==> config.mk <==
export PLATFORM = asap7
export DESIGN_NAME = quan_stage
export DESIGN_NICKNAME = d
export VERILOG_FILES = /design/src/rtl/quan_stage.sv
export SDC_FILE = /design/constraint.sdc
export NUM_CORES = 1
export LEC_CHECK = 0
export BUFFER_PORTS_ARGS = -buffer_cell BUFx2_ASAP7_75t_R
export CAP_MARGIN = 25
export CORE_ASPECT_RATIO = 2
export CORE_MARGIN = 1.5
export CORE_UTILIZATION = 65
export CORNER = BC
export DETAILED_ROUTE_END_ITERATION = 16
export HOLD_SLACK_MARGIN = 3.0
export PLACE_DENSITY = 0.88
export SETUP_SLACK_MARGIN = 5.0
export SLEW_MARGIN = 20
export SYNTH_ARGS = -nofsm -noshare
export SYNTH_HDL_FRONTEND = slang
export SYNTH_SLANG_ARGS = --single-unit
==> constraint.sdc <==
# times in ps, capacitances in fF
create_clock -name clk_in -period 1340 [get_ports clk_in]
set_clock_uncertainty 15 [all_clocks]
set_input_delay 134 -clock clk_in [delete_from_list [all_inputs] [get_ports clk_in]]
set_output_delay 134 -clock clk_in [all_outputs]
set_load 2 [all_outputs]
==> src/rtl/quan_stage.sv <==
// quan_stage -- quantization stage of the frame pipeline.
//
// Answers the controller's start/finish handshake. After a start pulse it reads
// one frame of coefficients from coefficient RAM. Each coefficient is rounded,
// right-shifted by a per-frame amount and saturated. The results go to
// quantized-sample RAM. A sticky finish flag tells the controller the frame is
// complete.
//
// Ports:
//   clk_in        system clock, rising edge
//   rst_n         asynchronous active-low reset
//   rstn_quan     controller soft reset, active-low, sampled on clk_in
//   start_quan    one-cycle frame start pulse
//   qshift        quantization shift, latched when a frame starts
//   finish_quan   frame complete (sticky until the next start or reset)
//   busy          frame in progress
//   coef_rd_en    coefficient RAM read enable
//   coef_rd_addr  coefficient RAM read address (0 while not reading)
//   coef_rd_data  coefficient RAM data, valid one cycle after the read
//   q_wr_en       quantized RAM write enable
//   q_wr_addr     quantized RAM write address (0 while not writing)
//   q_wr_data     quantized sample (holds its value between writes)
//   sat_cnt       saturated samples in the last or current frame
module quan_stage #(
  parameter int N_COEF  = 256,
  parameter int ADDR_W  = 8,
  parameter int IN_W    = 24,
  parameter int OUT_W   = 16,
  parameter int SHIFT_W = 5
) (
  input  logic               clk_in,
  input  logic               rst_n,
  input  logic               rstn_quan,
  input  logic               start_quan,
  input  logic [SHIFT_W-1:0] qshift,
  output logic               finish_quan,
  output logic               busy,
  output logic               coef_rd_en,
  output logic [ADDR_W-1:0]  coef_rd_addr,
  input  logic [IN_W-1:0]    coef_rd_data,
  output logic               q_wr_en,
  output logic [ADDR_W-1:0]  q_wr_addr,
  output logic [OUT_W-1:0]   q_wr_data,
  output logic [ADDR_W:0]    sat_cnt
);

  typedef enum logic [1:0] {IDLE, READ, DRAIN, DONE} state_t;

  localparam logic [SHIFT_W-1:0] MAX_SHIFT = SHIFT_W'(IN_W - 1);
  localparam logic [ADDR_W-1:0]  LAST_ADDR = ADDR_W'(N_COEF - 1);

  state_t              state, state_next;
  logic [ADDR_W-1:0]   rd_addr;
  logic                drain_cnt;
  logic [SHIFT_W-1:0]  shift_reg;
  logic                start_ok;
  logic                last_rd;

  // Data-return stage: valid flag and address of the sample on coef_rd_data.
  logic                v1;
  logic [ADDR_W-1:0]   a1;

  logic signed [IN_W:0] x_ext, rnd, sum, r;
  logic                 sat_hi, sat_lo;
  logic [OUT_W-1:0]     q;

  // A start is accepted only in IDLE or DONE. A start pulse while busy is ignored.
  assign start_ok = start_quan && (state == IDLE || state == DONE);
  assign last_rd  = (rd_addr == LAST_ADDR);

  // ---------------- FSM: state register ----------------
  always_ff @(posedge clk_in or negedge rst_n) begin
    if (!rst_n)
      state <= IDLE;
    else if (!rstn_quan)
      state <= IDLE;
    else
      state <= state_next;
  end

  // ---------------- FSM: next state ----------------
  always_comb begin
    state_next = state;
    case (state)
      IDLE:    if (start_quan) state_next = READ;
      READ:    if (last_rd) state_next = DRAIN;
      // The last sample needs two cycles to leave the pipeline.
      DRAIN:   if (drain_cnt) state_next = DONE;
      DONE:    if (start_quan) state_next = READ;
      default: state_next = IDLE;
    endcase
  end

  // ---------------- FSM: outputs ----------------
  always_comb begin
    coef_rd_en  = 1'b0;
    busy        = 1'b0;
    finish_quan = 1'b0;
    case (state)
      READ:    begin coef_rd_en = 1'b1; busy = 1'b1; end
      DRAIN:   busy = 1'b1;
      DONE:    finish_quan = 1'b1;
      default: ;
    endcase
  end

  assign coef_rd_addr = rd_addr;

  // ---------------- control counters and shift latch ----------------
  always_ff @(posedge clk_in or negedge rst_n) begin
    if (!rst_n) begin
      rd_addr   <= '0;
      drain_cnt <= 1'b0;
      shift_reg <= '0;
    end else if (!rstn_quan) begin
      rd_addr   <= '0;
      drain_cnt <= 1'b0;
      shift_reg <= '0;
    end else begin
      // The read address is zero outside READ, so it can drive the port directly.
      if (state == READ && !last_rd)
        rd_addr <= rd_addr + ADDR_W'(1);
      else
        rd_addr <= '0;

      if (state == DRAIN)
        drain_cnt <= ~drain_cnt;
      else
        drain_cnt <= 1'b0;

      // Shifts beyond IN_W-1 add nothing, so clamp once at latch time.
      if (start_ok)
        shift_reg <= (qshift > MAX_SHIFT) ? MAX_SHIFT : qshift;
    end
  end

  // ---------------- quantizer arithmetic ----------------
  // The extra bit keeps x + 2^(s-1) from overflowing at the positive limit.
  always_comb begin
    x_ext = $signed({coef_rd_data[IN_W-1], coef_rd_data});
    if (shift_reg == '0)
      rnd = '0;
    else
      rnd = (IN_W+1)'(1) << (shift_reg - SHIFT_W'(1));
    sum = x_ext + rnd;
    r   = sum >>> shift_reg;
    // r fits in OUT_W bits exactly when all bits above the output sign bit
    // copy the sign.
    sat_hi = ~r[IN_W] & (|r[IN_W-1:OUT_W-1]);
    sat_lo = r[IN_W] & ~(&r[IN_W-1:OUT_W-1]);
    if (sat_hi)
      q = {1'b0, {(OUT_W-1){1'b1}}};
    else if (sat_lo)
      q = {1'b1, {(OUT_W-1){1'b0}}};
    else
      q = r[OUT_W-1:0];
  end

  // ---------------- datapath pipeline ----------------
  always_ff @(posedge clk_in or negedge rst_n) begin
    if (!rst_n) begin
      v1        <= 1'b0;
      a1        <= '0;
      q_wr_en   <= 1'b0;
      q_wr_addr <= '0;
      q_wr_data <= '0;
      sat_cnt   <= '0;
    end else if (!rstn_quan) begin
      v1        <= 1'b0;
      a1        <= '0;
      q_wr_en   <= 1'b0;
      q_wr_addr <= '0;
      q_wr_data <= '0;
      sat_cnt   <= '0;
    end else begin
      v1        <= coef_rd_en;
      a1        <= coef_rd_addr;
      q_wr_en   <= v1;
      q_wr_addr <= v1 ? a1 : '0;
      if (v1)
        q_wr_data <= q;
      // A start is only accepted after the pipeline has drained, so a clear
      // and a count never fall in the same cycle.
      if (start_ok)
        sat_cnt <= '0;
      else if (v1 && (sat_hi || sat_lo))
        sat_cnt <= sat_cnt + (ADDR_W+1)'(1);
    end
  end

endmodule

==> results.py <==
metrics = {
    "cts": {
        "clk_root_buffer_cell": "BUFx4",
        "cts_tree": "done",
        "cts.path.max_buffers": 2,
        "clkTransAtPathRegs_ps": 10,
        "cts_resized": 0,
        "post-cts-setup-buffer-count": 0,
        "clkLatencyLatePin_ps": 47,
        "cts.hold.buffers_added": 0,
        "htree_levels": 3,
        "cts.sinks": 59,
        "cts_buffers": 9,
    },
    "power": {
        "power_density_nw_per_um2": 2751,
        "p_leak_nw": 72.53,
        "peakVddDrop_v": 0.001357,
    },
    "min_path": {
        "hold_class": "reg2reg",
        "hold_depth": 1,
        "worstHoldStart": "a1[1]",
        "hold_end": "q_wr_addr[1]",
    },
    "setup_path": {
        "r2r_end": "sat_cnt[5]",
        "cp_data_arrival_time_ps": 731,
        "worstPathRequired_ps": 1368,
        "r2r_slack_ps": 636,
        "start_kind": "register",
        "crit_type": "reg2reg",
        "r2r_cells": 19,
        "r2r-start": "shift_reg[1]",
        "worstSetupEndpointType": "register",
        "crit_fanout": 61,
    },
    "drt": {
        "drc_errors": 0,
        "wire_per_inst_um": 2.527,
        "drt_iter0_drc": 166,
        "viasPerCell": 8.174,
        "wirelength_um": 2942,
        "drt-m2-wl_um": 755,
        "dr_wl_m4_um": 235,
        "route.m3.wl_um": 1732,
        "first_pass_iters": 4,
        "via_count": 9515,
        "drtAntennaViolNets": 0,
    },
    "global_route": {
        "overflow": 0,
        "grt_pass1_vias": 8841,
        "grt_pass1_wl_um": 4471,
        "grt_max_degree": 63,
        "grt_use_total_pct": 12.92,
    },
    "synthesis": {
        "synth_top_area_cell": "DFFASRHQNx1",
        "synth.distinct_cells": 56,
        "yosysMostFrequentCell": "INVx1",
        "synth_compound_area_share_pct": 31.64,
        "synth_commonest_cells": "80 x INVx1, 65 x AO21x1, 59 x DFFASRHQNx1",
        "syn_area_um2": 113.5,
        "ys_ff_latch": 59,
        "synth_xor_area_share_pct": 6.677,
        "synth_cells": 950,
        "synthAdderAreaFrac_pct": 0.4109,
        "synth.area.top_cells": "DFFASRHQNx1 20%, XNOR2x2 5.4%, AO21x1 5.0%",
        "synth_simple_gate_area_share_pct": 31.78,
        "synth.avg_cell_area_um2": 0.1195,
        "yosysSeqAreaShare_pct": 19.70,
        "synth_top_area_share_pct": 19.70,
        "async_reset_ff_share_pct": 100.0,
        "synth-main-ff-cell": "DFFASRHQNx1",
        "synth_comb_area_leader": "simple AND/OR/NAND/NOR gates",
        "yosys_warnings": 1,
    },
    "finish": {
        "nets": 1057,
        "largest_reg_flops": 16,
        "top_register": "q_wr_data",
        "reg_top3": "q_wr_data x16, sat_cnt x9",
        "final_cells": 1164,
        "area_growth_pct": 7.075,
        "drive_gt1_share_pct": 37.16,
        "multi_input_area_um2": 80.06,
        "n_fill_cell": 963,
        "final-seq-area_um2": 22.37,
        "fin_util_pct": 71.30,
        "num_antenna_cells": 0,
    },
    "sta": {
        "min_period_ps": 703.6,
        "fmax_ghz": 1.421,
        "setup_violations": 0,
        "maxSlewHeadroom_pct": 36.30,
        "hold_viol": 0,
        "drv_slew": 0,
        "finalCritPeriodShare_pct": 52.51,
        "rsz0062_at_grt": "no",
        "worst_pin_slew_ps": 203.9,
        "tns_ps": 0,
    },
    "floorplanning": {
        "chipWidth_um": 12.35,
        "pin_count": 78,
        "rows": 68,
        "fp.dieH_um": 21.69,
        "start_util_pct": 66.59,
        "die-area_um2": 267.8,
        "coreArea_um2": 170.5,
    },
    "placement": {
        "post-dp-hpwl_um": 2301,
        "port_buffers": 77,
        "dp.cells": 1148,
        "place.gp.congestion": 0.6296,
    },
    "flow_run": {
        "drv_cap": 0,
    },
    "outcome": {
        "status": "complete, no violations",
    },
}
==> logic make-up (layout without fill, tap and decap cells) <==
| logic type | after synthesis | after routing |
|---|---|---|
| XOR/XNOR | 47 | 47 |
| buffers and inverters | 163 | 183 |
| other | 1 | 59 |
| adder cells (fa/ha/maj) | 3 | 3 |
| flip-flops | 59 | 59 |
| AO/OA/AOI/OAI | 300 | 300 |
| AND/OR/NAND/NOR | 377 | 377 |
==> cell type report <==
class                           instances  area share (%)
Timing Repair Buffer                   82           4.977
Sequential cell                        59           18.40
Tie cell                               59           2.123
Multi-Input combinational cell        727           65.85
Inverter                               85           3.166
Clock inverter                          3          0.1799
Clock buffer                           13           2.051
Tap cell                              136           3.262
==> through the flow <==
stage	worst slack, ps	area (um2)	hold slack, ps	total power [mW]
2_1_floorplan	757.3	116.1	20.69	0.2364
3_3_place_gp	678.0	118.9	20.89	0.2515
3_5_place_dp	670.1	118.9	21.20	0.2531
4_1_cts	668.2	121.6	20.75	0.3312
5_1_grt	637.3	121.6	21.61	0.3423
6_report	636.4	121.6	20.68	0.3344
==> layout by cell type (no fill, tap or decap), types with 6 or more instances in the layout <==
cell type and count:
OR5x1 8, AOI21x1 30, AND3x1 55, NAND2x1 55
TIEHIx1 59, OR4x1 18, XOR2x2 6, AO31x2 9
AO32x1 12, OA211x2 46, INVx1 80, XNOR2x2 38
AO21x1 65, AND4x1 44, OR2x2 31, BUFx2 77
OA21x2 55, AO22x1 6, AND5x1 14, BUFx10 8
AO221x1 12, NOR2x1 43, OAI21x1 25, DFFASRHQNx1 59
AND2x2 57, OR3x1 25, AOI211x1 10, AOI22x1 8
==> routing by layer <==
layer,vias to the layer above,track usage (%),part of all wire [%]
M6,2,0,0
M7,-,0.2682,0.20
M4,133,1.931,8.0
M2,5176,21.11,26
M5,2,6.143,7.2
M1,3518,-,-
M3,684,32.03,59
==> worst max-delay path: stages (launching register included) <==
cell         delay [ps]
DFFASRHQNx1          38
BUFx3                39
INVx3                80
AND2x4               30
AND3x1               25
FAx1                 22
INVx1                10
MAJx2                18
MAJx2                22
AO21x1               21
AO21x2               25
AO32x1               66
AOI221x1             39
AO22x1               33
AOI221x1             22
OA21x2               24
OA31x2               35
NOR2x2               27
OR5x1                37
AND3x1               13
==> power by group <==
group | internal, mW | switching, mW | total (mW)
sequential | 0.0470 | 0.00621 | 0.0532
clock | 0.0515 | 0.0270 | 0.0785
combinational | 0.0871 | 0.116 | 0.203
total | 0.186 | 0.149 | 0.334
==> worst max path at each step <==
stage                       startpoint  slack [ps]  cells after the start    endpoint
after floorplan           shift_reg[0]         757                     25  sat_cnt[7]
after global placement    shift_reg[1]         678                     19  sat_cnt[5]
after detailed placement  shift_reg[1]         670                     19  sat_cnt[5]
after CTS                 shift_reg[1]         668                     19  sat_cnt[5]
after global routing      shift_reg[1]         637                     19  sat_cnt[5]
final                     shift_reg[1]         636                     19  sat_cnt[5]
Note: power is estimated with default switching activity, not from simulation.
